==> src/rtl/clk_div_prog.sv <==
// Programmable clock divider: divided square wave, rising-edge strobe and a
// run-time divisor that is only switched in at the end of a full period.
module clk_div_prog #(
    parameter int unsigned CNT_WIDTH   = 8,
    parameter int unsigned DEFAULT_DIV = 1
) (
    input  logic                 clk_in,
    input  logic                 rst_n,
    input  logic                 en,
    input  logic [CNT_WIDTH-1:0] div_in,
    input  logic                 div_load,
    output logic                 clk_out,
    output logic                 tick,
    output logic                 busy,
    output logic                 load_err
);

    localparam logic [CNT_WIDTH-1:0] DIV_ZERO  = '0;
    localparam logic [CNT_WIDTH-1:0] DIV_RESET = CNT_WIDTH'(DEFAULT_DIV);
    localparam logic [CNT_WIDTH-1:0] CNT_ONE   = CNT_WIDTH'(1);

    logic [CNT_WIDTH-1:0] cnt_q, cnt_d;
    logic [CNT_WIDTH-1:0] active_div_q, active_div_d;
    logic [CNT_WIDTH-1:0] pending_q, pending_d;
    logic                 clk_out_q, clk_out_d;
    logic                 tick_q, tick_d;
    logic                 busy_q, busy_d;
    logic                 load_err_q, load_err_d;

    logic wrap;
    logic fall;
    logic apply;
    logic load_ok;

    always_comb begin
        wrap    = en && (cnt_q == (active_div_q - CNT_ONE));
        fall    = wrap && clk_out_q;
        apply   = fall && busy_q;
        load_ok = div_load && (div_in != DIV_ZERO);

        cnt_d        = cnt_q;
        clk_out_d    = clk_out_q;
        active_div_d = active_div_q;
        pending_d    = pending_q;
        busy_d       = busy_q;
        tick_d       = wrap && !clk_out_q;
        load_err_d   = div_load && (div_in == DIV_ZERO);

        if (en) begin
            if (wrap) begin
                cnt_d     = '0;
                clk_out_d = ~clk_out_q;
            end else begin
                cnt_d = cnt_q + CNT_ONE;
            end
        end

        // Switch only on a falling edge so the new divisor owns a whole period.
        if (apply) begin
            active_div_d = pending_q;
            busy_d       = 1'b0;
            cnt_d        = '0;
        end

        // A load on the apply edge queues behind the value being applied.
        if (load_ok) begin
            pending_d = div_in;
            busy_d    = 1'b1;
        end
    end

    always_ff @(posedge clk_in or negedge rst_n) begin
        if (!rst_n) begin
            cnt_q        <= '0;
            clk_out_q    <= 1'b0;
            tick_q       <= 1'b0;
            busy_q       <= 1'b0;
            load_err_q   <= 1'b0;
            active_div_q <= DIV_RESET;
            pending_q    <= DIV_RESET;
        end else begin
            cnt_q        <= cnt_d;
            clk_out_q    <= clk_out_d;
            tick_q       <= tick_d;
            busy_q       <= busy_d;
            load_err_q   <= load_err_d;
            active_div_q <= active_div_d;
            pending_q    <= pending_d;
        end
    end

    assign clk_out  = clk_out_q;
    assign tick     = tick_q;
    assign busy     = busy_q;
    assign load_err = load_err_q;

endmodule

==> config.mk <==
export PLATFORM = asap7
export DESIGN_NAME = clk_div_prog
export DESIGN_NICKNAME = d
export VERILOG_FILES = /design/src/rtl/clk_div_prog.sv
export SDC_FILE = /design/constraint.sdc
export NUM_CORES = 1
export LEC_CHECK = 0
export ABC_AREA = 1
export BUFFER_PORTS_ARGS = -buffer_cell BUFx2_ASAP7_75t_R
export CAP_MARGIN = 25
export CORE_UTILIZATION = 40
export CORNER = WC
export DETAILED_ROUTE_END_ITERATION = 8
export PLACE_DENSITY = 0.63
export SLEW_MARGIN = 30
export SYNTH_ARGS = -nofsm -noshare
export SYNTH_HDL_FRONTEND = slang
export SYNTH_SLANG_ARGS = --single-unit
==> constraint.sdc <==
# times in ps, capacitances in fF
create_clock -name clk_in -period 706 [get_ports clk_in]
set_input_delay 105.9 -clock clk_in [delete_from_list [all_inputs] [get_ports clk_in]]
set_output_delay 105.9 -clock clk_in [all_outputs]
set_load 5 [all_outputs]
; Word-level counts from Yosys, hierarchy flattened
; Cells that the tools add are included.
[totals]
elab_cells = 28
reg_bits = 28
output_inout_bits = 4
[op_classes]
n_eq_ne = 1
n_addsub = 2
n_reduce_logical = 12
bitwise_logic = 1
n_mux = 5
[op_table]
columns = operator, count
row1 = $mux W8, 3
row2 = $add A8 B1 Y8 const B, 1
row3 = $eq A8 B8 Y1, 1
row4 = $logic_not A8 Y1, 1
row5 = $reduce_bool A8 Y1, 1
row6 = $sub A8 B1 Y8 const B, 1
row7 = $logic_and A1 B1 Y1, 6
row8 = $reduce_bool A2 Y1, 2
row9 = $mux W1, 2
row10 = $reduce_and A2 Y1, 1
row11 = $logic_not A1 Y1, 1
row12 = $not A1 Y1, 1

; Longest topological paths before layout
; Gate-level depths: netlist (run 1).
[depth]
word_depth = 7
depth_mapped = 13
depth_no_buf = 12

; Least setup slack after synthesis (run 1)
; Ideal clock, no wire load.
[synth_path]
kind = register to register
startpoint = register active_div_q[1]
endpoint = register active_div_q[0]
arrival_ps = 452.9
setup_slack_ps = 217.0
synth_period_minus_slack_ps = 489.0
path_buffers = 1
path_stages_with_launch = 11
required_time_ps = 669.9
path_cell_list = DFFASRHQNx1 -> NAND3x2 -> XOR2x1 -> XOR2x1 -> NOR2x2 -> NAND2x2 -> NOR2x2 -> NAND2x2 -> BUFx12f -> OAI21x1 -> NAND2x2
[synth_between]
elab_chain_cells = 5
[synth_rtl]
columns = item, line
row1 = "start, declared", 23  ; logic [CNT_WIDTH-1:0] active_div_q, active_div_d;
row2 = "start signal, assigned", 87  ; active_div_q <= active_div_d;
row3 = $sub A8 B1 Y8, 36  ; wrap = en && (cnt_q == (active_div_q - CNT_ONE));
row4 = $eq A8 B8 Y1, 36
row5 = $logic_and A1 B1 Y1, 36
row6 = $logic_and A1 B1 Y1, 37  ; fall = wrap && clk_out_q;
row7 = $logic_and A1 B1 Y1, 38  ; apply = fall && busy_q;
; No other way between the ends.
; A chain may end at the register's enable or synchronous reset.

; Worst setup path in the final report (run 1)
[layout_path]
startpoint = register active_div_q[1]
endpoint = register active_div_q[4]
; The elaborated chain is that of the path after synthesis.

==> metrics.cfg, run 1 <==
[setup_path]
endpoint_kind=flop
start_kind=flop
crit_slowest_cell=DFFASRHQNx1
setup.worst_path.class=flop to flop
path_max_fanout=13
max_stage_delay_ps=154
crit_top_cell=NAND2x2
path_cells=NAND3x2 > XOR2x1 > XOR2x1 > NOR2x2 > NAND2x2 > NOR2x2 > NAND2x2 > OAI21x1 > NAND2x2
crit_arrival_ps=581
cp_data_required_time_ps=757

[floorplan]
coreArea_um2=63.4
dieArea_um2=103
start_util_pct=41.9
io_pins=16
die_h_um=10.2
row_count=29
die_w_um=10.2

[drt]
drc=0
vias=1469
finalWirelength_um=339
drt_iter0_markers=20
m4_length_um=16
ant_nets=0
wirelength_m2_um=140
wire_per_inst_um=1.20
via_per_inst=5.21
dr.pass1.iters=2
wl_m3_um=175

[global_route]
grt_pass1_wl_um=601
grt_use_total_pct=4.56
grt_max_degree=29
grt_overflow_total=0
grt_pass1_vias=1458

[timing]
finalWorstPathRequiredPeriod_ps=529
slew_violations=0
final-setup-viol-count=0
rsz0062_at_grt=false
fin_setup_tns_ps=0
skew_ps=8.95
fmax_mhz=1890
hold_viol_final=0
tightest_slew_ps=193
min_period_over_period_pct=74.9
slew-limit-headroom_pct=39.7

[pwr]
leakage_nw=259
pwr-share-seq_pct=33.6
clockPowerShare_pct=9.8
power.internal_mw=0.0838
power_switching_share_pct=45.1
ir_worst_vdd_mv=0.955
p_comb_share_pct=56.6
p_sw_mw=0.0692
power.density_nw_per_um2=5030

[clock_network]
htreeDepth=1
cts_made_buffers=3
insertion_delay_ps=78
cts_tree=done
cts_buffer_depth=2
cts_resized=0
cts_sinks=28
clkTransAtPathRegs_ps=74
cts_hold_buf=0
cts-root-buf=BUFx2
post-cts-setup-buffers=0

[synth]
ys_ff_latch=28
synth_comb_area_leader=simple AND/OR/NAND/NOR gates
avgSynthCellArea_um2=0.147
syn-instance-count=181
yosys_warnings=1
synth_compound_area_share_pct=9.54
synth-xor-area-share_pct=5.59
synth.distinct_cells=27
syn_area_um2=26.6
ys_seq_area_share_pct=39.9
synth_fa_ha_area_share_pct=0
synth-simple-area-share_pct=37.3

[finish]
antenna_cells=0
layout_common_cells=28 x INVx1, 28 x DFFASRHQNx1, 28 x TIEHIx1
syn2layout_area_growth_pct=14.5
nNetsFinal=237
fillers=356
layout-drive-gt1-share_pct=23.7
postLayoutCoreUtil_pct=48.0

[outcome]
status=finished clean

[place]
hpwl_um=282
gp_congestion=0.520
io_buffers=15

[min_path]
min_path_type=input pin to async pin

[run]
maxCapViolations=0

kinds of logic (layout without fill, tap and decap cells):
family | count (synthesis) | in the layout
and+or+nand+nor | 83 | 83
buffers and inverters | 36 | 52
DFF | 28 | 28
AOI/OAI and AO/OA | 24 | 24
xor gates and xnor gates | 9 | 9
other | 1 | 28
sequential cells by signal (all words and copies together), names as in the netlist:
register	count
active_div_q	8
tick	1
pending_q	8
clk_out	1
busy	1
cnt_q	8
load_err	1
path summary, 6_finish.rpt:
check	startpoint	to	slack, ps	depth (start not counted)
setup / recovery	active_div_q[1]	active_div_q[4]	177	9
hold reg to reg	busy	busy	96	1
max in group asynchronous	rst_n	pending_q[0]	564	1
setup reg to reg	active_div_q[1]	active_div_q[4]	177	9
hold / removal	rst_n	cnt_q[2]	45	1
min in group clk_in	div_load	load_err	62	3
power groups by stage:
stage	Clock [mW]	Sequential, mW	Combinational [mW]
floorplan	0	0.0515	0.0807
global placement	0	0.0526	0.0867
detailed placement	0	0.0527	0.0872
CTS	0.0156	0.0517	0.0873
global route	0.0165	0.0524	0.0912
finish	0.0150	0.0515	0.0867
layer usage:
layer	track usage, %	part of all wire (%)
M5	1.22	2.4
M7	0	0
M3	9.85	52
M6	0	0
M2	9.42	41
M4	1.61	4.7
cells in the mapped netlist:
library cell / n / share of area (%)
DFFASRHQNx1: 28 / 40
INVx1: 28 / 4.6
NAND2x1: 24 / 7.9
OAI21x1: 13 / 5.7
NOR2x1: 11 / 3.6
NAND3x1: 10 / 6.0
AND3x1: 9 / 3.0
AO21x1: 9 / 3.0
NAND2x2: 8 / 4.4
AND3x4: 5 / 3.8
INVx2: 4 / 0.88
NOR2x2: 4 / 2.2
OR3x1: 4 / 1.3
XOR2x2: 4 / 2.4
XOR2x1: 3 / 2.0
AND2x2: 2 / 0.66
AOI21x1: 2 / 0.88
BUFx2: 2 / 0.55
NAND3x2: 2 / 2.2
XNOR2x2: 2 / 1.2
BUFx12f: 1 / 0.99
INVx6: 1 / 0.44
NOR3x2: 1 / 1.1
OR2x2: 1 / 0.33
OR4x1: 1 / 0.38
OR5x1: 1 / 0.44
TIEHIx1: 1 / 0.16
final cells by class:
cell class	instances	area [µm²]	area share (%)
clock inverter	1	0.0729	0.239
tap	58	1.69	5.56
clock buffer	3	0.219	0.718
timing repair buffer	15	1.09	3.59
sequential	28	10.6	34.9
inverter	33	1.57	5.17
multi-input combinational	116	14.0	45.8
tie	28	1.22	4.02
critical path: cells and delay by family, from the launching register on:
kind	cells	cell delay, ps
flops	1	154
xor+xnor	2	91
simple gates	6	217
compound gates	1	36
stage by stage:
stage                     cells  instance area (µm²)  setup slack (ps)  power (mW)  hold WS, ps
after global routing        282                 30.4               154       0.160         46.3
after detailed placement    278                 30.2               187       0.140         98.6
final                       282                 30.4               177       0.153         45.4
after floorplan             208                 27.8               217       0.132         63.1
after global placement      278                 30.2               192       0.139         98.6
after CTS                   282                 30.4               174       0.155         49.5
No activity file was read; power rests on OpenSTA's default activity.
==> run 2, diff against run 1 <==
ABC_AREA = 0   (was 1)
clock period = 506 ps   (was 706 ps; I/O delays follow)
==> run 2 against run 1 <==
- synthesized cell count is 15% lower
- first-iteration DRC count is 25% higher
- global-route usage rose by 1.1 points
- worst hold slack lost 27 ps
- via count up 1.5%
- critical path type unchanged
- largest cell class unchanged
==> metrics.cfg, run 2 <==
[clock_network]
insertion_delay_ps=76  ; was 78 ps
cts_sinks=28  ; unchanged
cts_resized=0  ; unchanged
post-cts-setup-buffers=0  ; unchanged
cts_buffer_depth=2  ; unchanged
cts_tree=done  ; unchanged
clkTransAtPathRegs_ps=69  ; was 74 ps
cts_hold_buf=0  ; unchanged
cts_made_buffers=3  ; unchanged
cts-root-buf=BUFx2  ; unchanged
htreeDepth=1  ; unchanged

[timing]
rsz0062_at_grt=false  ; unchanged
slew-limit-headroom_pct=41.3  ; was 39.7%
hold_viol_final=0  ; unchanged
fin_setup_tns_ps=0  ; unchanged
skew_ps=9.41  ; was 8.95 ps
tightest_slew_ps=188  ; was 193 ps
min_period_over_period_pct=95.7  ; was 74.9%
fmax_mhz=2060  ; was 1890 MHz
final-setup-viol-count=0  ; unchanged
slew_violations=0  ; unchanged
finalWorstPathRequiredPeriod_ps=484  ; was 529 ps

[floorplan]
die_w_um=9.62  ; was 10.2 µm
coreArea_um2=55.1  ; was 63.4 µm²
start_util_pct=42.1  ; was 41.9%
dieArea_um2=92.5  ; was 103 µm²
row_count=27  ; was 29
io_pins=16  ; unchanged
die_h_um=9.62  ; was 10.2 µm

[synth]
synth_flop_cell=DFFASRHQNx1  ; unchanged
synth.distinct_cells=29  ; was 27
avgSynthCellArea_um2=0.151  ; was 0.147 µm²
syn-instance-count=154  ; was 181
synth_most_common_cell=DFFASRHQNx1
yosys.area.top_type_share_pct=45.7  ; was 39.9%
synth_top_cell_by_area=DFFASRHQNx1  ; unchanged
syn_area_um2=23.2  ; was 26.6 µm²
ys_top_cells_by_count=28 x DFFASRHQNx1, 25 x INVx1, 11 x AO21x1, 11 x NOR2x1, 9 x OA21x2  ; was 28 x DFFASRHQNx1, 28 x INVx1, 24 x NAND2x1, 13 x OAI21x1, 11 x NOR2x1
synthArstFlopShare_pct=100  ; unchanged
yosys_warnings=1  ; unchanged
synth.area.top_cells=DFFASRHQNx1 46%, XNOR2x2 5.5%, INVx1 4.7%, AO21x1 4.1%, NOR2x1 4.1%  ; was DFFASRHQNx1 40%, NAND2x1 7.9%, NAND3x1 6.0%, OAI21x1 5.7%, INVx1 4.6%
ys_ff_latch=28  ; unchanged
ys_seq_area_share_pct=45.7  ; was 39.9%

[finish]
final_cells=254  ; was 282
fillers=297  ; was 356
layout-drive-gt1-share_pct=32.5  ; was 23.7%
layout_common_cells=28 x DFFASRHQNx1, 28 x TIEHIx1, 25 x INVx1  ; was 28 x INVx1, 28 x DFFASRHQNx1, 28 x TIEHIx1
reg_top3=active_div_q (8), cnt_q (8), pending_q (8)  ; unchanged
nNetsFinal=214  ; was 237
syn2layout_area_growth_pct=17.2  ; was 14.5%
antenna_cells=0  ; unchanged

[outcome]
status=finished clean  ; unchanged

[drt]
drc=0  ; unchanged
wire_per_inst_um=1.52  ; was 1.20 µm
drt_iter0_markers=25  ; was 20
dr.pass1.iters=2  ; unchanged
m4_length_um=23  ; was 16 µm
finalWirelength_um=385  ; was 339 µm
via_per_inst=5.87  ; was 5.21
vias=1491  ; was 1469
wirelength_m2_um=154  ; was 140 µm
wl_m3_um=200  ; was 175 µm
ant_nets=0  ; unchanged

[pwr]
leakage_nw=244  ; was 259 nW
power.density_nw_per_um2=7090  ; was 5030 nW/µm²
ir_worst_vdd_mv=1.58  ; was 0.955 mV

[run]
maxCapViolations=0  ; unchanged

[setup_path]
path_max_fanout=9  ; was 13
crit_arrival_ps=563  ; was 581 ps
cp_data_required_time_ps=585  ; was 757 ps
setup.worst_path.class=flop to flop  ; unchanged
endpoint_kind=flop  ; unchanged
start_kind=flop  ; unchanged

[global_route]
grt_pass1_wl_um=659  ; was 601 µm
grt_overflow_total=0  ; unchanged
grt_use_total_pct=5.65  ; was 4.56%
grt_pass1_vias=1469  ; was 1458
grt_max_degree=29  ; unchanged

[place]
hpwl_um=305  ; was 282 µm
placed_cells=251  ; was 278
gp_congestion=0.515  ; was 0.520
io_buffers=15  ; unchanged

[min_path]
min_path_type=input pin to flop  ; was input pin to async pin

## run 2: cell types whose count changed after synthesis, sizes merged, moves of 8 or more
| cell | change |
|---|---|
| OR4 | +10 |
| AND3 | -8 |
| NAND3 | -11 |
| OA21 | +9 |
| OAI21 | -10 |
| NAND2 | -28 |
| INV | -8 |
## run 2: logic make-up (layout without fill, tap and decap cells)
kind of cell,after synthesis,count (layout),synth area share (%)
other,1,28,0.188
and+or+nand+nor,55,55,25.9
xor gates and xnor gates,13,13,8.98
AOI/OAI and AO/OA,28,28,12.6
buffers and inverters,29,48,6.60
DFF,28,28,45.7
## run 2: worst paths after layout
kind / startpoint / endpoint / slack (ps) / depth (start not counted)
worst max register to register: active_div_q[1] / cnt_q[4] / 22 / 6
worst min-delay path: div_in[0] / pending_q[0] / 19 / 2
min in group asynchronous: rst_n / load_err / 21 / 1
worst min register to register: pending_q[0] / pending_q[0] / 112 / 2
max in group asynchronous: rst_n / active_div_q[0] / 393 / 1
worst max-delay path: active_div_q[1] / cnt_q[4] / 22 / 6
## run 2: critical path, stage by stage, from the launching register on
cell and delay [ps]:
DFFASRHQNx1 125, AND5x2 79, AND5x1 81, NOR3x2 44, OR3x1 70, BUFx2 52
AND2x2 37
## run 2: through the flow
step	instance area (µm²)	util [%]	hold WS (ps)	total power [mW]	worst slack, ps
after floorplan	24.4	-	33.1	0.161	47.4
after global placement	27.0	49.0	114	0.173	36.1
after detailed placement	27.0	49.0	113	0.175	23.7
after CTS	27.2	49.4	18.3	0.194	18.2
after global routing	27.2	49.4	14.9	0.200	1.25
final	27.2	49.4	18.9	0.193	21.6
## run 2: layout make-up
type / count / area, µm² / share of cell area, %
inverter: 25 / 1.09 / 4.02
sequential: 28 / 10.6 / 39.0
tap: 54 / 1.57 / 5.79
multi-input combinational: 96 / 11.0 / 40.5
tie: 28 / 1.22 / 4.50
timing repair buffer: 20 / 1.46 / 5.36
clock buffer: 3 / 0.219 / 0.804
## run 2: metal layers
layer / vias up / part of all wire, % / global-route usage (%)
M5: 0 / 1.8 / 1.48
M7: - / 0 / 0
M1: 586 / - / -
M4: 9 / 6.0 / 1.41
M3: 61 / 52 / 12.1
M2: 835 / 40 / 12.3
M6: 0 / 0 / 0
## run 2: where the power goes
part	switching, mW	internal [mW]
clock	0.0141	0.00483
combinational	0.0449	0.0539
sequential	0.0166	0.0585
==> run 3, diff against run 2 <==
CORE_UTILIZATION = 48   (was 40)
CTS_BUF_LIST = BUFx2_ASAP7_75t_R BUFx4_ASAP7_75t_R BUFx8_ASAP7_75t_R   (was not set)
PLACE_DENSITY = 0.72   (was 0.63)
==> run 3 against run 2 <==
- cell count did not move
- core utilization rose by 9.3 points
- via count rose by 2.7%
- worst setup slack got worse by 0.54 ps
- critical path type unchanged
- critical path depth rose by 1
- combinational power rose by 4%
- worst hold slack got worse by 7.3 ps
- cell area rose by 0.64%
==> metrics.cfg, run 3 (same netlist as run 2, synthesis figures left out) <==
[outcome]
status=finished clean  ; unchanged

[clock_network]
cts_resized=0  ; unchanged
cts_tree=done  ; unchanged
cts-root-buf=BUFx2  ; unchanged
clkTransAtPathRegs_ps=77  ; was 69 ps
htreeDepth=1  ; unchanged
post-cts-setup-buffers=0  ; unchanged
cts_sinks=28  ; unchanged
cts_hold_buf=0  ; unchanged
insertion_delay_ps=80  ; was 76 ps
cts_buffer_depth=2  ; unchanged
cts_made_buffers=3  ; unchanged

[run]
maxCapViolations=0  ; unchanged

[floorplan]
coreArea_um2=46.7  ; was 55.1 µm²
io_pins=16  ; unchanged
dieArea_um2=80.2  ; was 92.5 µm²
start_util_pct=49.7  ; was 42.1%
die_h_um=8.95  ; was 9.62 µm
die_w_um=8.95  ; was 9.62 µm
row_count=25  ; was 27

[setup_path]
worstReg2RegStart=active_div_q[1]  ; unchanged
path_max_fanout=8  ; was 9
worst_r2r_path_depth=7  ; was 6
crit_top_cell=BUFx2
max_stage_delay_ps=126  ; was 125 ps
cp_data_required_time_ps=585  ; about the same
setup.worst_path.class=flop to flop  ; unchanged
endpoint_kind=flop  ; unchanged
start_kind=flop  ; unchanged
r2r_setup_slack_ps=21  ; was 22 ps
crit_arrival_ps=564  ; was 563 ps
crit_slowest_cell=DFFASRHQNx1  ; unchanged
path_cells=BUFx2 > AND3x1 > OA21x2 > OR4x1 > OR3x1 > BUFx2 > AND2x2  ; was AND5x2 > AND5x1 > NOR3x2 > OR3x1 > BUFx2 > AND2x2
rr_endpoint=cnt_q[0]  ; was cnt_q[4]

[drt]
finalWirelength_um=390  ; was 385 µm
wl_m3_um=204  ; was 200 µm
wirelength_m2_um=147  ; was 154 µm
dr.pass1.iters=3  ; was 2
top_layer=M5  ; unchanged
ant_nets=0  ; unchanged
wire_per_inst_um=1.54  ; was 1.52 µm
drt_iter0_markers=39  ; was 25
via_per_inst=6.03  ; was 5.87
m4_length_um=25  ; was 23 µm
vias=1531  ; was 1491
drc=0  ; unchanged

[pwr]
power_switching_share_pct=39.3  ; was 39.2%
leakage_nw=249  ; was 244 nW
p_sw_mw=0.0779  ; was 0.0756 mW
pwr-share-seq_pct=37.2  ; was 38.9%
clockPowerShare_pct=10.7  ; was 9.8%
ir_worst_vdd_mv=1.75  ; was 1.58 mV
power.internal_mw=0.120  ; was 0.117 mW
design_power_total_mw=0.198  ; was 0.193 mW
power.density_nw_per_um2=7240  ; was 7090 nW/µm²
p_comb_share_pct=52.1  ; was 51.3%

[min_path]
hold_depth=2  ; unchanged
holdPathEnd=pending_q[0]  ; unchanged
hp-start=div_in[0]  ; unchanged
min_path_type=input pin to flop  ; unchanged

[finish]
antenna_cells=0  ; unchanged
reg_top3=active_div_q (8), cnt_q (8), pending_q (8)  ; unchanged
syn2layout_area_growth_pct=18.0  ; was 17.2%
nNetsFinal=217  ; was 214
fillers=235  ; was 297
postLayoutCoreUtil_pct=58.7  ; was 49.4%
layout_common_cells=28 x DFFASRHQNx1, 28 x TIEHIx1, 26 x BUFx2  ; was 28 x DFFASRHQNx1, 28 x TIEHIx1, 25 x INVx1
layout-drive-gt1-share_pct=33.8  ; was 32.5%
finalInstanceArea_um2=27.4  ; was 27.2 µm²

[place]
pre_cts_ws_ps=37.2  ; was 23.7 ps
gp_congestion=0.499  ; was 0.515
io_buffers=15  ; unchanged
dpl_cell_area_um2=27.1  ; was 27.0 µm²
hpwl_um=311  ; was 305 µm

[timing]
final-setup-viol-count=0  ; unchanged
fmax_mhz=2060  ; about the same
hold_viol_final=0  ; unchanged
fin_setup_tns_ps=0  ; unchanged
slew-limit-headroom_pct=41.3  ; about the same
skew_ps=10.9  ; was 9.41 ps
finalWorstPathRequiredPeriod_ps=485  ; was 484 ps
tightest_slew_ps=188  ; about the same
setup_ws_ps=21.1  ; was 21.6 ps
min_period_over_period_pct=95.8  ; was 95.7%
slew_violations=0  ; unchanged
rsz0062_at_grt=false  ; unchanged

[global_route]
grt_pass1_wl_um=652  ; was 659 µm
grt_overflow_total=0  ; unchanged
grt_pass1_vias=1478  ; was 1469
grt_max_degree=29  ; unchanged
grt_use_total_pct=6.46  ; was 5.65%

-- run 3: cell count changes in the layout (fill, tap and decap cells not counted), sizes merged --
cell | before | now
BUF | 23 | 26
INV | 25 | 26
-- run 3: per-layer routing --
layer / vias up / GRT usage, %
M4: 12 / 1.89
M3: 77 / 13.5
M5: 0 / 2.14
M7: - / 0
M1: 593 / -
M2: 849 / 13.9
M6: 0 / 0
-- run 3: through the flow --
| step | hold WS, ps | instances |
|---|---|---|
| finish | 11.6 | 254 |
| global placement | 114 | 250 |
| detailed placement | 113 | 250 |
| floorplan | 33.1 | 181 |
| global route | 7.42 | 254 |
| CTS | 12.5 | 254 |
-- run 3: final cells by class --
| type | count | area (µm²) | share of cell area, % |
|---|---|---|---|
| Inverter | 25 | 1.09 | 3.99 |
| Tie cell | 28 | 1.22 | 4.47 |
| Tap cell | 50 | 1.46 | 5.32 |
| Clock inverter | 1 | 0.0729 | 0.266 |
| Clock buffer | 3 | 0.219 | 0.799 |
| Sequential cell | 28 | 10.6 | 38.8 |
| Multi-Input combinational cell | 96 | 11.0 | 40.3 |
| Timing Repair Buffer | 23 | 1.68 | 6.12 |
-- run 3: power by group through the flow --
stage,clock network (mW),logic (mW),registers [mW]
CTS,0.0212,0.103,0.0739
detailed placement,0,0.102,0.0753
global placement,0,0.100,0.0749
global route,0.0227,0.107,0.0751
floorplan,0,0.0873,0.0739
finish,0.0212,0.103,0.0738
-- run 3: worst max-delay path, delay by kind of cell (launching register included) --
family / cells / cell delay, ps
flops: 1 / 126
simple gates: 4 / 206
compound gates: 1 / 47
buf+inv: 2 / 104
-- run 3: worst max-delay path by stage --
stage | startpoint | depth (start not counted) | slack (ps) | endpoint
after floorplan | active_div_q[1] | 6 | 47 | active_div_q[0]
after global placement | active_div_q[1] | 7 | 46 | cnt_q[0]
after detailed placement | active_div_q[1] | 7 | 37 | cnt_q[0]
after CTS | active_div_q[1] | 7 | 26 | cnt_q[0]
after global routing | active_div_q[1] | 7 | 7 | cnt_q[2]
final | active_div_q[1] | 7 | 21 | cnt_q[0]
